This design was run with a modified .lib file in place of the original IHP SG13G2 PDK's. Gate delays, capacitances and power were changed (see the excerpt below), so these are not the results of the original IHP SG13G2. The PDK's .lef, .gds and wire RC files are unchanged.

$ cat src/rtl/bullet_ctrl.sv
// bullet_ctrl: single-bullet spawn/flight/explosion controller for one tank sprite.
// Define BULLET_EXPLOSION_ANIM_EN to build the timed EXPLODE state and the explode_o box.
module bullet_ctrl #(
    parameter int SCREEN_W      = 640,
    parameter int SCREEN_H      = 480,
    parameter int TANK_SIZE     = 32,
    parameter int BULLET_SIZE   = 4,
    parameter int STEP          = 2,
    parameter int EXPLODE_TICKS = 8
) (
    input  logic       clk_i,
    input  logic       reset_ni,
    input  logic       tick_i,
    input  logic       fire_i,
    input  logic [1:0] dir_i,
    input  logic [9:0] tank_x_i,
    input  logic [9:0] tank_y_i,
    input  logic       tank_alive_i,
    input  logic       explose_i,
    input  logic [9:0] pix_x_i,
    input  logic [9:0] pix_y_i,
    output logic       bullet_o,
    output logic       explode_o,
    output logic       busy_o,
    output logic [9:0] bullet_x_o,
    output logic [9:0] bullet_y_o
);
    localparam logic [10:0] C  = 11'((TANK_SIZE - BULLET_SIZE) / 2);
    localparam logic [10:0] TS = 11'(TANK_SIZE);
    localparam logic [10:0] BS = 11'(BULLET_SIZE);
    localparam logic [10:0] ST = 11'(STEP);
    localparam logic [10:0] SW = 11'(SCREEN_W);
    localparam logic [10:0] SH = 11'(SCREEN_H);

    typedef enum logic [1:0] {IDLE = 2'd0, FLYING = 2'd1, EXPLODE = 2'd2} state_t;

`ifdef BULLET_EXPLOSION_ANIM_EN
    localparam state_t HIT_STATE = EXPLODE;
`else
    localparam state_t HIT_STATE = IDLE;
`endif

    state_t      state;
    logic [1:0]  dir_q;
    logic [9:0]  pos_x, pos_y;
    logic [10:0] tx, ty, px, py, pix_x, pix_y;

    // tick_i and fire_i are sampled on the clock edge only; neither needs an acknowledge.
    assign tx    = {1'b0, tank_x_i};
    assign ty    = {1'b0, tank_y_i};
    assign px    = {1'b0, pos_x};
    assign py    = {1'b0, pos_y};
    assign pix_x = {1'b0, pix_x_i};
    assign pix_y = {1'b0, pix_y_i};

    logic [10:0] spawn_x, spawn_y;
    logic        spawn_under, spawn_ok;

    always_comb begin
        spawn_x     = tx + C;
        spawn_y     = ty - BS;
        spawn_under = (ty < BS);
        case (dir_i)
            2'b01: begin
                spawn_x     = tx + TS;
                spawn_y     = ty + C;
                spawn_under = 1'b0;
            end
            2'b10: begin
                spawn_x     = tx + C;
                spawn_y     = ty + TS;
                spawn_under = 1'b0;
            end
            2'b11: begin
                spawn_x     = tx - BS;
                spawn_y     = ty + C;
                spawn_under = (tx < BS);
            end
            default: ;
        endcase
    end

    // An underflowed spawn wraps to a huge value, so the underflow flag gates it.
    assign spawn_ok = !spawn_under && (spawn_x + BS <= SW) && (spawn_y + BS <= SH);

    logic [9:0] next_x, next_y;
    logic       at_edge;

    always_comb begin
        next_x  = pos_x;
        next_y  = pos_y;
        at_edge = 1'b0;
        case (dir_q)
            2'b00: begin
                next_y  = pos_y - 10'(STEP);
                at_edge = (py < ST);
            end
            2'b01: begin
                next_x  = pos_x + 10'(STEP);
                at_edge = (px + BS + ST > SW);
            end
            2'b10: begin
                next_y  = pos_y + 10'(STEP);
                at_edge = (py + BS + ST > SH);
            end
            default: begin
                next_x  = pos_x - 10'(STEP);
                at_edge = (px < ST);
            end
        endcase
    end

`ifdef BULLET_EXPLOSION_ANIM_EN
    localparam int CW = (EXPLODE_TICKS > 1) ? $clog2(EXPLODE_TICKS) : 1;
    logic [CW-1:0] cnt;

    // Held at zero outside EXPLODE, so it is already clear on entry.
    always_ff @(posedge clk_i or negedge reset_ni) begin
        if (!reset_ni)              cnt <= '0;
        else if (state != EXPLODE)  cnt <= '0;
        else if (tick_i)            cnt <= cnt + CW'(1);
    end
`endif

    always_ff @(posedge clk_i or negedge reset_ni) begin
        if (!reset_ni) begin
            state <= IDLE;
            dir_q <= 2'b00;
            pos_x <= '0;
            pos_y <= '0;
        end else begin
            case (state)
                IDLE: begin
                    if (fire_i && tank_alive_i && spawn_ok) begin
                        dir_q <= dir_i;
                        pos_x <= spawn_x[9:0];
                        pos_y <= spawn_y[9:0];
                        state <= FLYING;
                    end
                end
                FLYING: begin
                    if (explose_i) begin
                        state <= HIT_STATE;
                    end else if (tick_i) begin
                        if (at_edge) begin
                            state <= HIT_STATE;
                        end else begin
                            pos_x <= next_x;
                            pos_y <= next_y;
                        end
                    end
                end
`ifdef BULLET_EXPLOSION_ANIM_EN
                EXPLODE: begin
                    if (tick_i && cnt == CW'(EXPLODE_TICKS - 1)) state <= IDLE;
                end
`endif
                default: state <= IDLE;
            endcase
        end
    end

    assign busy_o     = (state != IDLE);
    assign bullet_x_o = pos_x;
    assign bullet_y_o = pos_y;

    assign bullet_o = (state == FLYING)
                    && (pix_x >= px) && (pix_x < px + BS)
                    && (pix_y >= py) && (pix_y < py + BS);

`ifdef BULLET_EXPLOSION_ANIM_EN
    // 4*BS square centred on the bullet box; the low edge clamps at 0 instead of wrapping.
    localparam logic [10:0] LO_OFF = 11'(2 * BULLET_SIZE - BULLET_SIZE / 2);
    localparam logic [10:0] HI_OFF = 11'(2 * BULLET_SIZE + BULLET_SIZE / 2);
    logic [10:0] ex_lo_x, ex_lo_y;

    assign ex_lo_x = (px >= LO_OFF) ? px - LO_OFF : 11'd0;
    assign ex_lo_y = (py >= LO_OFF) ? py - LO_OFF : 11'd0;

    assign explode_o = (state == EXPLODE)
                     && (pix_x >= ex_lo_x) && (pix_x < px + HI_OFF)
                     && (pix_y >= ex_lo_y) && (pix_y < py + HI_OFF);
`else
    assign explode_o = 1'b0;
`endif

endmodule

$ cat config.mk
export PLATFORM = ihp-sg13g2
export DESIGN_NAME = bullet_ctrl
export DESIGN_NICKNAME = d
export VERILOG_FILES = /design/src/rtl/bullet_ctrl.sv
export SDC_FILE = /design/constraint.sdc
export NUM_CORES = 1
export LEC_CHECK = 0
export ABC_AREA = 1
export BUFFER_PORTS_ARGS = -buffer_cell sg13g2_buf_2
export CAP_MARGIN = 15
export CORE_MARGIN = 20
export CORE_UTILIZATION = 58
export CTS_CLUSTER_SIZE = 7
export DETAILED_ROUTE_END_ITERATION = 8
export GPL_TIMING_DRIVEN = 0
export LIB_FILES = /design/modified/sg13g2_stdcell_typ_1p20V_25C.lib
export PLACE_DENSITY = 0.82
export SLEW_MARGIN = 20
export SYNTH_ARGS = -nofsm -noshare
export SYNTH_HDL_FRONTEND = slang
export SYNTH_SLANG_ARGS = --single-unit
$ cat constraint.sdc
create_clock -name clk_i -period 3.45 [get_ports clk_i]
set_input_delay 0.69 -clock clk_i [delete_from_list [all_inputs] [get_ports clk_i]]
set_output_delay 0.69 -clock clk_i [all_outputs]
set_load 0.03 [all_outputs]
$ cat ihp-sg13g2_excerpts/config.mk
# From ihp-sg13g2/config.mk (excerpt)
# A value set with ?= is a default, which the design's own settings replace.
export DONT_USE_CELLS += \
sg13g2_lgcp_1 \
sg13g2_sighold \
sg13g2_slgcp_1 \
sg13g2_dfrbp_2
export IO_PLACER_V ?= Metal2
export IO_PLACER_H ?= Metal3
export CORE_MARGIN ?= 17.5
export PLACE_DENSITY ?= 0.65
export MIN_ROUTING_LAYER    ?= Metal2
export MAX_ROUTING_LAYER    ?= Metal5
$ cat ihp-sg13g2_excerpts/tech.lef
# From ihp-sg13g2/lef/sg13g2_tech.lef (excerpt)
LAYER Metal2
  TYPE ROUTING ;
  DIRECTION VERTICAL ;
  PITCH 0.48 ;
  WIDTH 0.20 ;
END Metal2
LAYER Metal3
  TYPE ROUTING ;
  DIRECTION HORIZONTAL ;
  PITCH 0.42 ;
  WIDTH 0.20 ;
END Metal3
LAYER Metal4
  TYPE ROUTING ;
  DIRECTION VERTICAL ;
  PITCH 0.48 ;
  WIDTH 0.20 ;
END Metal4
LAYER Metal5
  TYPE ROUTING ;
  DIRECTION HORIZONTAL ;
  PITCH 0.42 ;
  WIDTH 0.20 ;
END Metal5
# From ihp-sg13g2/lef/sg13g2_stdcell.lef (excerpt)
SITE CoreSite
  CLASS CORE ;
  SIZE 0.48 BY 3.78 ;
END CoreSite
$ cat ihp-sg13g2_excerpts/setRC.tcl
# From ihp-sg13g2/setRC.tcl (excerpt)
# Resistance in kohm and capacitance in pF, per um of wire. Final timing uses extracted values instead.
set_layer_rc -layer Metal2 -resistance 2.53519E-03 -capacitance 1.69121E-04
set_layer_rc -layer Metal3 -resistance 1.54329E-03 -capacitance 1.82832E-04
set_layer_rc -layer Metal4 -resistance 6.31424E-04 -capacitance 1.66454E-04
set_layer_rc -layer Metal5 -resistance 6.84051E-04 -capacitance 8.57431E-05
set_wire_rc -signal -resistance 2.07259E-03 -capacitance 1.73072E-04
set_wire_rc -clock -resistance 2.48603E-03 -capacitance 1.44812E-04
$ cat ihp-sg13g2_excerpts/modified/cells.lib
/* modified .lib: these are not the original PDK's values */
/* An excerpt, not the whole library; the values are the modified ones that the flow read. Cells:
   for some kinds of gate, the type with the most instances after synthesis of run 1. Some cells of
   the worst setup path after layout of run 1 are included. Delay tables are given for some arcs of
   that path, cut to the rows and columns near its slews and loads. Of an arc's conditions, only
   those that set its delay on the path are kept. The other tables are samples, cut to their first
   index points. Other cells, attributes and tables are omitted. */
/* /design/modified/sg13g2_stdcell_typ_1p20V_25C.lib (modified) */
library (sg13g2_stdcell_typ_1p20V_25C) {
  delay_model : table_lookup;
  capacitive_load_unit (1,pf);
  leakage_power_unit : "1pW";
  time_unit : "1ns";
  voltage_unit : "1V";
  input_threshold_pct_fall : 50;
  input_threshold_pct_rise : 50;
  nom_voltage : 1.2;
  output_threshold_pct_fall : 50;
  output_threshold_pct_rise : 50;
  slew_lower_threshold_pct_fall : 20;
  slew_lower_threshold_pct_rise : 20;
  slew_upper_threshold_pct_fall : 80;
  slew_upper_threshold_pct_rise : 80;
  power_lut_template (POWER_7x7ds1) {
    variable_1 : input_transition_time;
    variable_2 : total_output_net_capacitance;
  }
  lu_table_template (TIMING_DELAY_7x7ds1) {
    variable_1 : input_net_transition;
    variable_2 : total_output_net_capacitance;
  }
  power_lut_template (passive_POWER_7x1ds1) {
    variable_1 : input_transition_time;
  }
  cell (sg13g2_a21oi_1) {
    area : 9.072;
    cell_leakage_power : 64.1071;
    pin (Y) {
      direction : "output";
      function : "!((A1*A2)+B1)";
      max_capacitance : 0.3;
      timing () {
        related_pin : "B1";
        timing_sense : negative_unate;
        timing_type : combinational;
        when : "(A1 * !A2)";
        cell_rise (TIMING_DELAY_7x7ds1) {
          index_1 ("0.0186, 0.0966");
          index_2 ("0.001, 0.0234");
          values ( \
            "0.0539872, 0.217016", \
            "0.0871985, 0.260005" \
          );
        }
      }
    }
    pin (A1) {
      direction : "input";
      capacitance : 0.002381;
    }
    pin (A2) {
      direction : "input";
      capacitance : 0.0024091;
    }
    pin (B1) {
      direction : "input";
      capacitance : 0.00227385;
    }
  }
  cell (sg13g2_buf_1) {
    area : 7.2576;
    cell_leakage_power : 68.3965;
    pin (X) {
      direction : "output";
      function : "A";
      max_capacitance : 0.3;
    }
    pin (A) {
      direction : "input";
      capacitance : 0.00237656;
    }
  }
  cell (sg13g2_buf_2) {
    area : 9.072;
    pin (X) {
      direction : "output";
      function : "A";
      max_capacitance : 0.6;
      timing () {
        related_pin : "A";
        timing_sense : positive_unate;
        timing_type : combinational;
        cell_rise (TIMING_DELAY_7x7ds1) {
          index_1 ("0.0186, 0.0966, 0.174");
          index_2 ("0.001, 0.0468, 0.078");
          values ( \
            "0.0869059, 0.195613, 0.263449", \
            "0.144938, 0.255321, 0.323082", \
            "0.182486, 0.295165, 0.36303" \
          );
        }
      }
    }
    pin (A) {
      direction : "input";
      capacitance : 0.00275022;
    }
  }
  cell (sg13g2_dfrbpq_1) {
    area : 48.9888;
    cell_leakage_power : 367.572;
    pin (Q) {
      direction : "output";
      function : "IQ";
      max_capacitance : 0.3;
    }
    pin (CLK) {
      direction : "input";
      capacitance : 0.0026312;
      internal_power () {
        rise_power (passive_POWER_7x1ds1) {
          index_1 ("0.0186, 0.0966, 0.174");
          values ( \
            "0.0086165, 0.00831519, 0.00833578" \
          );
        }
      }
    }
    pin (D) {
      direction : "input";
      capacitance : 0.00134864;
    }
    pin (RESET_B) {
      direction : "input";
      capacitance : 0.00483233;
    }
    ff (IQ,IQN) {
      clear : "RESET_B'";
      clocked_on : "CLK";
      next_state : "D";
    }
  }
  cell (sg13g2_dfrbpq_2) {
    area : 50.8032;
    pin (Q) {
      direction : "output";
      function : "IQ";
      max_capacitance : 0.6;
      timing () {
        related_pin : "CLK";
        timing_sense : non_unate;
        timing_type : rising_edge;
        cell_rise (TIMING_DELAY_7x7ds1) {
          index_1 ("0.0186, 0.0966, 0.174");
          index_2 ("0.001, 0.0468");
          values ( \
            "0.331608, 0.473705", \
            "0.405955, 0.548034", \
            "0.456816, 0.598863" \
          );
        }
      }
    }
    pin (CLK) {
      direction : "input";
      capacitance : 0.00264011;
    }
    pin (D) {
      direction : "input";
      capacitance : 0.00135212;
    }
    pin (RESET_B) {
      direction : "input";
      capacitance : 0.00487418;
    }
    ff (IQ,IQN) {
      clear : "RESET_B'";
      clocked_on : "CLK";
      next_state : "D";
    }
  }
  cell (sg13g2_inv_1) {
    area : 5.4432;
    cell_leakage_power : 52.9227;
    pin (Y) {
      direction : "output";
      function : "!(A)";
      max_capacitance : 0.3;
      timing () {
        related_pin : "A";
        timing_sense : negative_unate;
        timing_type : combinational;
        cell_rise (TIMING_DELAY_7x7ds1) {
          index_1 ("0.0186, 0.0966");
          index_2 ("0.001, 0.0234");
          values ( \
            "0.0363995, 0.150268", \
            "0.0705051, 0.225461" \
          );
        }
      }
    }
    pin (A) {
      direction : "input";
      capacitance : 0.0025807;
    }
  }
  cell (sg13g2_mux2_1) {
    area : 18.144;
    cell_leakage_power : 130.56;
    pin (X) {
      direction : "output";
      function : "(!S*A0)+(S*A1)";
      max_capacitance : 0.3;
      timing () {
        related_pin : "A0";
        timing_sense : positive_unate;
        timing_type : combinational;
        cell_rise (TIMING_DELAY_7x7ds1) {
          index_1 ("0.0186, 0.0966, 0.174");
          index_2 ("0.001, 0.0234");
          values ( \
            "0.114311, 0.216491", \
            "0.165695, 0.268357", \
            "0.200662, 0.304616" \
          );
        }
      }
    }
    pin (A0) {
      direction : "input";
      capacitance : 0.00250249;
    }
    pin (A1) {
      direction : "input";
      capacitance : 0.00259615;
    }
    pin (S) {
      direction : "input";
      capacitance : 0.00454528;
    }
  }
  cell (sg13g2_nand2_1) {
    area : 7.2576;
    cell_leakage_power : 69.0588;
    pin (Y) {
      direction : "output";
      function : "!(A*B)";
      max_capacitance : 0.3;
      timing () {
        related_pin : "A";
        timing_sense : negative_unate;
        timing_type : combinational;
        cell_fall (TIMING_DELAY_7x7ds1) {
          index_1 ("0.0186, 0.0966, 0.174");
          index_2 ("0.001, 0.0234");
          values ( \
            "0.0479374, 0.197386", \
            "0.0841606, 0.263302", \
            "0.104579, 0.319905" \
          );
        }
      }
      internal_power () {
        related_pin : "B";
        rise_power (POWER_7x7ds1) {
          index_1 ("0.0186, 0.0966, 0.174");
          index_2 ("0.001, 0.0234");
          values ( \
            "0.00107416, 0.00115541", \
            "0.000990158, 0.00108045", \
            "0.00105422, 0.00104649" \
          );
        }
      }
    }
    pin (A) {
      direction : "input";
      capacitance : 0.00236646;
    }
    pin (B) {
      direction : "input";
      capacitance : 0.00244206;
    }
  }
  cell (sg13g2_nor2_1) {
    area : 7.2576;
    cell_leakage_power : 67.168;
    pin (Y) {
      direction : "output";
      function : "!(A+B)";
      max_capacitance : 0.3;
      internal_power () {
        related_pin : "B";
        rise_power (POWER_7x7ds1) {
          index_1 ("0.0186, 0.0966");
          index_2 ("0.001, 0.0234, 0.039");
          values ( \
            "0.00143851, 0.00170757, 0.00170918", \
            "0.00138479, 0.00154445, 0.00156732" \
          );
        }
      }
    }
    pin (A) {
      direction : "input";
      capacitance : 0.00367922;
    }
    pin (B) {
      direction : "input";
      capacitance : 0.00353206;
    }
  }
  cell (sg13g2_nor2b_2) {
    area : 12.7008;
    pin (Y) {
      direction : "output";
      function : "!(A+!B_N)";
      max_capacitance : 0.6;
      timing () {
        related_pin : "A";
        timing_sense : negative_unate;
        timing_type : combinational;
        cell_rise (TIMING_DELAY_7x7ds1) {
          index_1 ("0.0186, 0.0966");
          index_2 ("0.001, 0.0468");
          values ( \
            "0.039324, 0.213655", \
            "0.0656708, 0.258871" \
          );
        }
      }
    }
    pin (A) {
      direction : "input";
      capacitance : 0.0068627;
    }
    pin (B_N) {
      direction : "input";
      capacitance : 0.00324337;
    }
  }
  cell (sg13g2_o21ai_1) {
    area : 9.072;
    cell_leakage_power : 106.378;
    pin (Y) {
      direction : "output";
      function : "!((A1+A2)*B1)";
      max_capacitance : 0.3;
      timing () {
        related_pin : "A1";
        timing_sense : negative_unate;
        timing_type : combinational;
        cell_rise (TIMING_DELAY_7x7ds1) {
          index_1 ("0.0186, 0.0966, 0.174");
          index_2 ("0.001, 0.0234");
          values ( \
            "0.0929097, 0.310842", \
            "0.132534, 0.355884", \
            "0.158299, 0.394433" \
          );
        }
      }
    }
    pin (A1) {
      direction : "input";
      capacitance : 0.00404586;
    }
    pin (A2) {
      direction : "input";
      capacitance : 0.00400872;
    }
    pin (B1) {
      direction : "input";
      capacitance : 0.00385156;
    }
  }
  cell (sg13g2_tielo) {
    area : 7.2576;
    cell_leakage_power : 53.2202;
    pin (L_LO) {
      direction : "output";
      function : "0";
    }
  }
  cell (sg13g2_xnor2_1) {
    area : 14.5152;
    cell_leakage_power : 163.604;
    pin (Y) {
      direction : "output";
      function : "!(A^B)";
      max_capacitance : 0.3;
      timing () {
        related_pin : "B";
        timing_sense : positive_unate;
        timing_type : combinational;
        when : "A";
        cell_fall (TIMING_DELAY_7x7ds1) {
          index_1 ("0.0186, 0.0966, 0.174");
          index_2 ("0.001, 0.0234");
          values ( \
            "0.0899249, 0.203987", \
            "0.129947, 0.247026", \
            "0.155935, 0.27446" \
          );
        }
      }
    }
    pin (A) {
      direction : "input";
      capacitance : 0.00511583;
    }
    pin (B) {
      direction : "input";
      capacitance : 0.00463036;
    }
  }
}
(results with the modified .lib)
Use of the excerpt's cells after synthesis of run 1
Instances and area
  nand2_1: number 91, area 660.4 um^2
  nor2_1: number 88, area 638.7 um^2
  a21oi_1: number 65, area 589.7 um^2
  inv_1: number 59, area 321.1 um^2
  o21ai_1: number 44, area 399.2 um^2
  xnor2_1: number 34, area 493.5 um^2
  dfrbpq_1: number 23, area 1126.7 um^2
  buf_1: number 8, area 58.1 um^2
  buf_2: number 2, area 18.1 um^2
  mux2_1: number 1, area 18.1 um^2
  nor2b_2: number 1, area 12.7 um^2
  tielo: number 1, area 7.3 um^2
  other types (18): number 127, area 1399.8 um^2
  all cells: number 544, area 5743.5 um^2

Slew, load and delay along the final worst setup path of run 1
Loads are pin plus wire capacitance. Wire resistance can move a delay away from a plain table lookup.
Start of the path
  kind: reg2out
  launch clock arrival: 0.3130 ns
Arc by arc
  dfrbpq_2: arc CLK to Q, edge in and out rise to rise, input wire delay 0.0000 ns, input slew 0.0659 ns, fanout 3, output load 0.0172 pF, cell delay 0.4269 ns
  buf_8: arc A to X, edge in and out rise to rise, input wire delay 0.0001 ns, input slew 0.0942 ns, fanout 8, output load 0.0363 pF, cell delay 0.1649 ns
  nand2_2: arc A to Y, edge in and out rise to fall, input wire delay 0.0007 ns, input slew 0.0521 ns, fanout 2, output load 0.0114 pF, cell delay 0.0977 ns
  nor2b_2: arc A to Y, edge in and out fall to rise, input wire delay 0.0001 ns, input slew 0.0785 ns, fanout 3, output load 0.0087 pF, cell delay 0.0914 ns
  nand3_1: arc A to Y, edge in and out rise to fall, input wire delay 0.0000 ns, input slew 0.0794 ns, fanout 3, output load 0.0149 pF, cell delay 0.2450 ns
  nor2_2: arc B to Y, edge in and out fall to rise, input wire delay 0.0002 ns, input slew 0.2732 ns, fanout 3, output load 0.0143 pF, cell delay 0.1810 ns
  nand2_2: arc A to Y, edge in and out rise to fall, input wire delay 0.0001 ns, input slew 0.1494 ns, fanout 2, output load 0.0085 pF, cell delay 0.1260 ns
  xnor2_1: arc B to Y, edge in and out fall to fall, input wire delay 0.0001 ns, input slew 0.0948 ns, fanout 2, output load 0.0067 pF, cell delay 0.1589 ns
  nor2_1: arc A to Y, edge in and out fall to rise, input wire delay 0.0000 ns, input slew 0.0917 ns, fanout 1, output load 0.0046 pF, cell delay 0.1108 ns
  nor2_1: arc B to Y, edge in and out rise to fall, input wire delay 0.0000 ns, input slew 0.0791 ns, fanout 1, output load 0.0032 pF, cell delay 0.0579 ns
  nor2b_1: arc B_N to Y, edge in and out fall to fall, input wire delay 0.0000 ns, input slew 0.0440 ns, fanout 1, output load 0.0033 pF, cell delay 0.0965 ns
  a21oi_1: arc B1 to Y, edge in and out fall to rise, input wire delay 0.0000 ns, input slew 0.0350 ns, fanout 1, output load 0.0043 pF, cell delay 0.0852 ns
  nor2_1: arc B to Y, edge in and out rise to fall, input wire delay 0.0000 ns, input slew 0.0860 ns, fanout 1, output load 0.0047 pF, cell delay 0.0671 ns
  nor2b_1: arc A to Y, edge in and out fall to rise, input wire delay 0.0000 ns, input slew 0.0506 ns, fanout 1, output load 0.0033 pF, cell delay 0.0754 ns
  nand2_1: arc A to Y, edge in and out rise to fall, input wire delay 0.0000 ns, input slew 0.0653 ns, fanout 1, output load 0.0039 pF, cell delay 0.0916 ns
  nor2_1: arc B to Y, edge in and out fall to rise, input wire delay 0.0000 ns, input slew 0.0681 ns, fanout 1, output load 0.0034 pF, cell delay 0.0832 ns
  buf_2: arc A to X, edge in and out rise to rise, input wire delay 0.0000 ns, input slew 0.0703 ns, fanout 1, output load 0.0333 pF, cell delay 0.2024 ns
End of the path
  arrival: 2.6768 ns
  data required time: 2.7600 ns
  path slack: 0.0832 ns

(results with the modified .lib)
==> qor.yml, run 1 <==
max_freq_ghz: 0.297
finalNonFillerCells: 650
clock-skew-final_ps: 4.15
switching_share_pct: 50.0
powerDensity_nw_per_um2: 221
critPathKind: "reg -> out"
drt-metal2-wl_mm: 6.73
synth.top_cell.area_share_pct: 19.6
cp_data_required_time_ps: 2760
ant_nets: 0
worstMarginPinSlew_ps: 387
total_power_mw: 1.48
post_dp_cell_area_um2: 6470
root_buffer: "buf_4"
p_comb_share_pct: 61.2
die_height_um: 140
holdCritStartpoint: "tank_x_i[0]"
track_usage_pct: 9.29
synth-seq-area-share_pct: 19.6
initial_core_util_pct: 61.2
avgRoutedWirePerCell_um: 20.3
syn-num-nets: 592
ys_types: 30
setup_viol: 0
syn_inst: 544
diodes: 0
drc: 0
clk_pin_slew_ps: 70
cts_max_path_buffers: 2
gr-total-overflow: 0
fin_nets: 699
clock-sinks: 23
hold_path_end: "bullet_x_o[0]$_DFFE_PN0P_"
power_frac_clock_pct: 7.6
relSlewSlack_pct: 84.6
num_vias: 3783
rsz0062_at_grt: "true"
syn_area_per_cell_um2: 10.6
p_leak_nw: 168
grt_pass1_wl_mm: 21.6
dr.pass1.iters: 5
clk_latency_ps: 310
r2r_setup_slack_ps: 280
fp.dieW_um: 140
ys_ff_latch: 23
cp.arrival_ps: 2680
core_area_um2: 9390
seq_power_share_pct: 31.2
vias_per_cell: 5.82
p_int_mw: 0.740
io_buffers: 69
place_congestion: 0.513
ios: 71
grt_antenna_before_repair: 0
routed_wl_mm: 13.2
max-vdd-ir-drop_v: 0.00147
ff2ff_path_depth: 17
synth_area_um2: 5740
drv_fanout: 0
fin_crit_sh_pct: 97.6
drive_above_1_share_pct: 19.4
dr_wl_metal4_um: 482
grt_max_degree: 9
synthToLayoutAreaGrowth_pct: 16.6
first_iter_violations: 237
dp_cells: 627
drv_slew: 0
ctsHtreeMaxLevel: 2
rr_startpoint: "bullet_y_o[2]$_DFFE_PN0P_"
critPathCaptureType: "primary output"
cp-start-kind: "flip-flop"
worstHoldPathType: "in -> reg"
fin_crit_ps: 3370
metal3_length_mm: 5.95
status: "completed"
rows: 25
r2r-end: "bullet_y_o[2]$_DFFE_PN0P_"
tap_cells: 0
die_area_um2: 19500
final.setup.tns_ps: 0
top_layer_used: "Metal5"
yosysWarnings: 1
synth_area_leaders: "dfrbpq_1, nand2_1, nor2_1"
finalInstanceArea_um2: 6700
report.final.hold_viol_count: 0
drv_cap: 0
grt_pass1_vias: 3780
holdPathStages: 3
switching_power_mw: 0.740
ctsHoldBuffers: 0
tritoncts: "built"
hpwl_mm: 11.1
worstPathMaxFanout: 8
cts_inserted_buffers: 5
synth.largest_area_cell: "dfrbpq_1"
## metal layers
layer | vias up | GRT usage (%)
Metal1 | 2001 | -
Metal2 | 1666 | 23.0
Metal3 | 112 | 14.9
Metal4 | 4 | 0.240
Metal5 | - | 0
## power groups by stage
stage	combinational [mW]	sequential, mW	clock [mW]
2_1_floorplan	0.535	0.540	0
3_3_place_gp	0.850	0.461	0
3_5_place_dp	0.884	0.464	0
4_1_cts	0.883	0.460	0.115
5_1_grt	1.01	0.473	0.126
6_report	0.906	0.462	0.112
## Yosys cell counts
library cell	instances
a21o_1	1
a21oi_1	65
a21oi_2	2
a22oi_1	24
buf_1	8
buf_16	2
buf_2	2
buf_4	4
buf_8	4
dfrbpq_1	23
inv_1	59
inv_2	6
inv_4	1
mux2_1	1
nand2_1	91
nand2_2	9
nand2b_1	9
nand3_1	20
nand3b_1	1
nand4_1	3
nor2_1	88
nor2_2	7
nor2b_1	12
nor2b_2	1
nor3_1	19
nor4_1	2
o21ai_1	44
tielo	1
xnor2_1	34
xor2_1	1
## cells in the final DEF (no fill, tap or decap), drive strengths merged
cell / instances
a21o: 1
a21oi: 67
a22oi: 24
buf: 126
dfrbpq: 23
inv: 66
mux2: 1
nand2: 100
nand2b: 9
nand3: 20
nand3b: 1
nand4: 3
nor2: 95
nor2b: 13
nor3: 19
nor4: 2
o21ai: 44
tielo: 1
xnor2: 34
xor2: 1
## flip-flops by register name, summed over array words and instances (netlist names)
signal	count
bullet_x_o	10
bullet_y_o	10
dir_q	2
state	1
## layout make-up
type | count | area (um^2)
fill | 507 | 2690
buffer | 19 | 274
sequential | 23 | 1130
timing repair buffer | 101 | 887
multi-input combinational | 434 | 3940
tie | 1 | 7.26
inverter | 66 | 379
clock buffer | 6 | 81.6
## worst max-delay path, stage by stage, from the launching register on
cell,delay (ps)
dfrbpq_2,430
buf_8,160
nand2_2,100
nor2b_2,90
nand3_1,240
nor2_2,180
nand2_2,130
xnor2_1,160
nor2_1,110
nor2_1,60
nor2b_1,100
a21oi_1,90
nor2_1,70
nor2b_1,80
nand2_1,90
nor2_1,80
buf_2,200
## metrics by stage
stage                     utilization [%]  setup WS (ps)  hold slack (ps)
after floorplan                         -            179              581
after global placement               67.8            249              636
after detailed placement             68.9           -490              645
after CTS                            70.2           1.17              626
after global routing                 71.3           -172              624
final                                71.3           83.2              636
## timing repair
item / 4_1_cts / 5_1_grt
resized for setup: 8 / 9
setup buffers: 7 / 11
pin swaps: 3 / 6
endpoints found under the setup margin: 16 / 16
## worst max path at each step
stage,start,endpoint,cells past startpoint
after floorplan,bullet_y_o[2]$_DFFE_PN0P_,bullet_o,15
after global placement,bullet_y_o[2]$_DFFE_PN0P_,bullet_o,16
after detailed placement,dir_i[0],bullet_x_o[6]$_DFFE_PN0P_,19
after CTS,bullet_y_o[2]$_DFFE_PN0P_,bullet_o,15
after global routing,bullet_y_o[2]$_DFFE_PN0P_,bullet_o,16
final,bullet_y_o[2]$_DFFE_PN0P_,bullet_o,16
## cells by family after synthesis
group | synth area share [%]
flip-flops | 19.6
other | 0.126
buffers and inverters | 12.1
AO/OA/AOI/OAI | 22.5
multiplexers | 0.316
XOR/XNOR | 8.85
AND/OR/NAND/NOR | 36.5
Note: power is estimated with default switching activity, not from simulation.
==> run 2: changes to the inputs <==
Settings changed: CORE_UTILIZATION 58 to 42, PLACE_DENSITY 0.82 to default.
(results with the modified .lib)
==> run 2 against run 1 <==
  * The run now ends with setup timing unresolved
  * Cell count decreased by 0.15%
  * Clock power increased by 5%
  * Non-clock buffer count decreased by 1
  * Sequential share of layout area about the same
  * Critical path depth fell by 1
  * Utilization fell by 21 points
  * Via count decreased by 0.34%
  * Die area grew 27%
  * Wire length rose by 6.0%
  * Setup slack got worse by 94 ps
  * Critical path type unchanged
  * Largest cell class unchanged
  * Highest routed layer unchanged
==> qor.yml, run 2 (synthesized netlist as in run 1, its figures left out) <==
status: "finished with violations"
rsz0062_at_grt: "true"
die_area_um2: 24600  # +27%
place_worst_setup_slack_ps: -545  # -55.1 ps
worstHoldPathType: "in -> reg"
hpwl_mm: 11.5  # +3.8%
timing.final.ws_setup_ps: -10.7  # -93.9 ps
relSlewSlack_pct: 85.0  # +0.47 points
ctsHtreeMaxLevel: 2  # unchanged
setup_viol: 1  # +1
tap_cells: 0  # unchanged
violations: "setup timing"
drc: 0  # unchanged
ant_nets: 0  # unchanged
die_height_um: 157  # +12%
powerDensity_nw_per_um2: 224  # +1.2%
drv_fanout: 0  # unchanged
fin_nets: 698  # -0.14%
num_vias: 3770  # -0.34%
cp.arrival_ps: 2770  # +90 ps
routed_wl_mm: 14.0  # +6.0%
final_common_cell: "nand2_1"
fp.dieW_um: 157  # +12%
first_iter_violations: 269  # +14%
initial_core_util_pct: 43.4  # -18 points
critPathCaptureType: "primary output"
max-vdd-ir-drop_v: 0.00846  # +470%
drive_above_1_share_pct: 19.4  # +0.030 points
ctsHoldBuffers: 0  # unchanged
grt_max_degree: 9  # unchanged
hold_path_end: "bullet_x_o[0]$_DFFE_PN0P_"
fin_crit_sh_pct: 100  # +2.7 points
report.final.hold_viol_count: 0  # unchanged
r2r_setup_slack_ps: 200  # -80 ps
crit_start: "bullet_y_o[2]$_DFFE_PN0P_"
total_power_mw: 1.50  # +1.2%
clk_pin_slew_ps: 80  # about the same
clock-skew-final_ps: 9.60  # +5.45 ps
worstMarginPinSlew_ps: 376  # -11.8 ps
synthToLayoutAreaGrowth_pct: 16.6  # about the same
cts_inserted_buffers: 5  # unchanged
final_cell_mix: "nand2_1, nor2_1, buf_2, a21oi_1, inv_1"
cp_data_required_time_ps: 2760  # about the same
avgRoutedWirePerCell_um: 21.5  # +6.2%
worstPathMaxFanout: 5  # -3
ios: 71  # unchanged
drv_cap: 0  # unchanged
holdPathStages: 3  # unchanged
holdCritStartpoint: "tank_x_i[0]"
critPathKind: "reg -> out"
root_buffer: "buf_4"
fin_crit_ps: 3460  # +93.9 ps
clk_latency_ps: 330  # +20 ps
p_leak_nw: 377  # +120%
rows: 30  # +20%
track_usage_pct: 7.58  # -1.7 points
grt_antenna_before_repair: 0  # unchanged
cp-start-kind: "flip-flop"
drv_slew: 0  # unchanged
ff2ff_path_depth: 18  # +1
cts_max_path_buffers: 2  # unchanged
grt_pass1_wl_mm: 22.0  # +2.0%
core_area_um2: 13200  # +41%
vias_per_cell: 5.81  # -0.19%
place_congestion: 0.498  # -2.9%
clock-sinks: 23  # unchanged
rr_startpoint: "bullet_y_o[2]$_DFFE_PN0P_"
r2r-end: "bullet_y_o[2]$_DFFE_PN0P_"
max_freq_ghz: 0.289  # -2.7%
dr.pass1.iters: 4  # -1
gr-total-overflow: 0  # unchanged
diodes: 0  # unchanged
tritoncts: "built"
grt_pass1_vias: 3723  # -1.5%
io_buffers: 69  # unchanged
[run 2: worst max-delay path by stage]
stage | end | slack, ps
4_1_cts | bullet_o | -10
6_report | bullet_o | -10
3_5_place_dp | bullet_y_o[2]$_DFFE_PN0P_ | -550
5_1_grt | bullet_o | -260
3_3_place_gp | bullet_o | 220
2_1_floorplan | bullet_o | 180
[run 2: per-stage QoR]
stage,area (um^2),cells,setup TNS (ps),util [%],hold slack (ps)
finish,6700,649,-10.7,50.7,625
global route,6700,649,-273,50.7,650
CTS,6590,638,-11.9,49.8,622
detailed placement,6470,627,-9190,48.9,638
global placement,6370,613,0,48.2,634
floorplan,5740,544,0,-,581
[run 2: critical path, stage by stage, from the launching register on]
cell	delay, ps
dfrbpq_2	420
buf_8	150
nand2_2	90
nor2b_2	100
nand3_1	270
buf_1	220
xnor2_1	200
a22oi_1	120
a21oi_1	150
nor2b_1	90
a21oi_2	90
nor2_1	70
nor2b_1	80
nand2_1	90
nor2_1	90
buf_2	210
[run 2: power by group]
part           internal, mW  switching, mW
Sequential            0.390         0.0701
Combinational         0.296          0.623
Clock                0.0575         0.0606
Total                 0.744          0.754
[run 2: final cells by class]
| type | instances | area (um^2) |
|---|---|---|
| clock buffers | 6 | 81.6 |
| repair buffers | 100 | 885 |
| multi-input cells | 434 | 3940 |
| inverters | 66 | 383 |
| fillers | 869 | 6530 |
| flip-flops and latches | 23 | 1130 |
| plain buffers | 19 | 274 |
| tie cells | 1 | 7.26 |
[run 2: repair_timing]
| item | 4_1_cts | 5_1_grt |
|---|---|---|
| pin swaps | 2 | 3 |
| endpoints found under the setup margin | 20 | 18 |
| setup buffers | 6 | 11 |
| gates resized for setup | 11 | 8 |
[run 2: metal layers]
metal | routed length, um | GRT usage (%) | vias up
Metal5 | 7 | 0 | -
Metal4 | 550 | 0 | 6
Metal3 | 6240 | 12.1 | 111
Metal2 | 7160 | 19.0 | 1648
Metal1 | - | - | 2005
==> run 3: changes to the inputs <==
Settings changed: ABC_AREA 1 to default, PLACE_DENSITY from default to 0.62.
(results with the modified .lib)
==> run 3 against run 2 <==
  * The run now ends clean
  * Wire length grew 17%
  * Utilization is 3.2 points higher
  * Worst hold slack improved by 75 ps
  * Critical path depth decreased by 4
  * Combinational power up 32%
  * Final area rose by 16%
  * Sequential cell count unchanged
  * Global-route usage grew 0.46 points
  * Clock-buffer cell count did not move
  * Die area grew 8.0%
  * Critical path type unchanged
  * Critical endpoint unchanged
==> qor.yml, run 3 <==
status: "completed"
multiInputGateArea_um2: 4440  # +13%
cp_data_required_time_ps: 2760  # about the same
ys_types: 40  # +33%
worstMarginPinSlew_ps: 523  # +148 ps
synthToLayoutAreaGrowth_pct: 22.0
p_leak_nw: 399  # +5.8%
seq_power_share_pct: 26.2  # -4.5 points
hpwl_mm: 13.2  # +15%
dp_cells: 627  # unchanged
synth-seq-area-share_pct: 17.7  # -1.9 points
drv_slew: 0  # unchanged
ys_ff_latch: 23  # unchanged
cts_inserted_buffers: 5  # unchanged
drc: 0  # unchanged
clk_latency_ps: 330  # about the same
drt-metal2-wl_mm: 8.21  # +15%
critPathTopFamily: "buffers and inverters"
ios: 71  # unchanged
drive_above_1_share_pct: 23.4  # +4.0 points
switching_power_mw: 0.856  # +14%
core_area_um2: 14400  # +8.9%
max_freq_ghz: 0.292  # +0.98%
grt_antenna_before_repair: 0  # unchanged
first_iter_violations: 289  # +7.4%
power_frac_clock_pct: 6.9  # -1.0 points
syn_inst: 533  # -2.0%
tap_cells: 0  # unchanged
grt_pass1_vias: 4099  # +10%
clk_pin_slew_ps: 80  # about the same
synth_flop_cell: "dfrbpq_1"
synth.largest_area_cell: "dfrbpq_1"
cpMaxStageDelayCell: "dfrbpq_2"
fin_crit_sh_pct: 99.3  # -0.98 points
syn-num-nets: 581  # -1.9%
critPathCaptureType: "primary output"
final_cell_mix: "buf_2, buf_1, o21ai_1, nor2_1, a21oi_1"
path_cells: "buf_2 > buf_2 > nand3_1 > buf_2 > o21ai_1 > a21o_1 > nand4_1 > nand4_1 > nand2b_1 > a221oi_1 > buf_2"
finalNonFillerCells: 670  # +3.2%
hold_slack_ps: 700  # +74.8 ps
vias_per_cell: 6.29  # +8.3%
num_vias: 4214  # +12%
cp-start-kind: "flip-flop"
cts_max_path_buffers: 2  # unchanged
max-vdd-ir-drop_v: 0.00601  # -29%
cp.arrival_ps: 2740  # -30 ps
dr.pass1.iters: 5  # +1
rsz0062_at_grt: "true"
die_height_um: 163  # +3.9%
grt_pass1_wl_mm: 25.0  # +13%
final_common_cell: "buf_2"
clock-sinks: 23  # unchanged
fillers: 854  # -1.7%
avgRoutedWirePerCell_um: 24.4  # +13%
seqCellArea_um2: 1140  # +0.48%
setup_viol: 0  # -1
synth_area_leaders: "dfrbpq_1, o21ai_1, a21oi_1"
gr-total-overflow: 0  # unchanged
worstPathMaxFanout: 8  # +3
track_usage_pct: 8.04  # +0.46 points
ant_nets: 0  # unchanged
metal3_length_mm: 7.44  # +19%
die_area_um2: 26600  # +8.0%
initial_core_util_pct: 44.2  # +0.75 points
clock-skew-final_ps: 13.6  # +4.01 ps
ctsHoldBuffers: 0  # unchanged
drv_fanout: 0  # unchanged
fp.dieW_um: 163  # +3.9%
io_buffers: 63  # -8.7%
fin_nets: 719  # +3.0%
crit_buf_inv: 4  # +1
yosysWarnings: 1  # unchanged
cp_slowest_stage_delay_ps: 450  # +30 ps
synth_common_cells: "nor2_1, o21ai_1, a21oi_1"
drv_cap: 0  # unchanged
final_core_util_pct: 53.9  # +3.2 points
dr_wl_metal4_um: 684  # +24%
cpMostUsedCell: "buf_2"
p_comb_share_pct: 66.9  # +5.5 points
syn_area_per_cell_um2: 11.9  # +13%
switching_share_pct: 47.4  # -2.9 points
report.final.hold_viol_count: 0  # unchanged
r2r_setup_slack_ps: 190  # about the same
routed_wl_mm: 16.3  # +17%
rows: 31  # +3.3%
ctsHtreeMaxLevel: 2  # unchanged
diodes: 0  # unchanged
grt_max_degree: 9  # unchanged
synth.top_cell.area_share_pct: 17.7  # -1.9 points
fin_crit_ps: 3430  # -33.7 ps
relSlewSlack_pct: 79.1  # -5.9 points
tritoncts: "built"
p_int_mw: 0.950  # +28%
critPathKind: "reg -> out"
powerDensity_nw_per_um2: 233  # +4.1%
worstHoldPathType: "in -> reg"
root_buffer: "buf_4"
synth_area_um2: 6360  # +11%
place_congestion: 0.510  # +2.4%
-- run 3: logic make-up (layout without fill, tap and decap cells) --
family | after synthesis | in the layout | share of synthesized area [%]
and+or+nand+nor | 259 | 259 | 36.8
AOI/OAI and AO/OA | 151 | 151 | 24.8
buffers and inverters | 69 | 206 | 13.0
DFF | 23 | 23 | 17.7
xor gates and xnor gates | 17 | 17 | 3.88
muxes | 13 | 13 | 3.79
other | 1 | 1 | 0.114
-- run 3: final timing paths --
kind | depth (start not counted) | from | endpoint
max | 11 | bullet_x_o[4]$_DFFE_PN0P_ | bullet_o
min | 2 | tank_y_i[0] | bullet_y_o[0]$_DFFE_PN0P_
max reg2reg | 14 | bullet_x_o[6]$_DFFE_PN0P_ | bullet_y_o[3]$_DFFE_PN0P_
min reg2reg | 1 | bullet_y_o[0]$_DFFE_PN0P_ | bullet_y_o[0]$_DFFE_PN0P_
max in group asynchronous | 3 | reset_ni | dir_q[1]$_DFFE_PN0P_
min in group asynchronous | 2 | reset_ni | bullet_x_o[9]$_DFFE_PN0P_
-- run 3: what timing repair did --
action,in CTS,in global routing
gates resized for setup,33,27
pin swaps,11,22
setup buffers,24,16
endpoints found under the setup margin,21,16
-- run 3: through the flow --
step                worst slack (ps)  instance area, um^2  TNS, ps  power [mW]
CTS                            -13.7                 7500    -13.7        1.72
detailed placement              -910                 7160   -12700        1.55
global route                    -172                 7760     -337        1.95
floorplan                        147                 6360        0        1.20
global placement               -31.9                 6930    -31.9        1.49
finish                          22.9                 7760        0        1.81
-- run 3: final cells by class --
class                      count  area share, %
timing repair buffer         132           16.1
multi-input combinational    440           57.2
inverter                      26           2.06
sequential                    23           14.6
buffer                        42           8.84
tie                            1         0.0935
clock buffer                   6           1.05
-- run 3: power groups by stage --
stage	logic, mW	registers, mW	clock network (mW)
after global routing	1.33	0.482	0.136
after CTS	1.13	0.470	0.126
after detailed placement	1.07	0.476	0
after global placement	1.01	0.475	0
final	1.21	0.473	0.124
after floorplan	0.644	0.561	0
-- run 3: metal layers --
| layer | up-vias | GRT usage, % | share of wire (%) |
|---|---|---|---|
| Metal5 | - | 0 | 0 |
| Metal4 | 0 | 0.0689 | 4.2 |
| Metal3 | 146 | 13.3 | 46 |
| Metal2 | 1893 | 19.5 | 50 |
| Metal1 | 2175 | - | - |
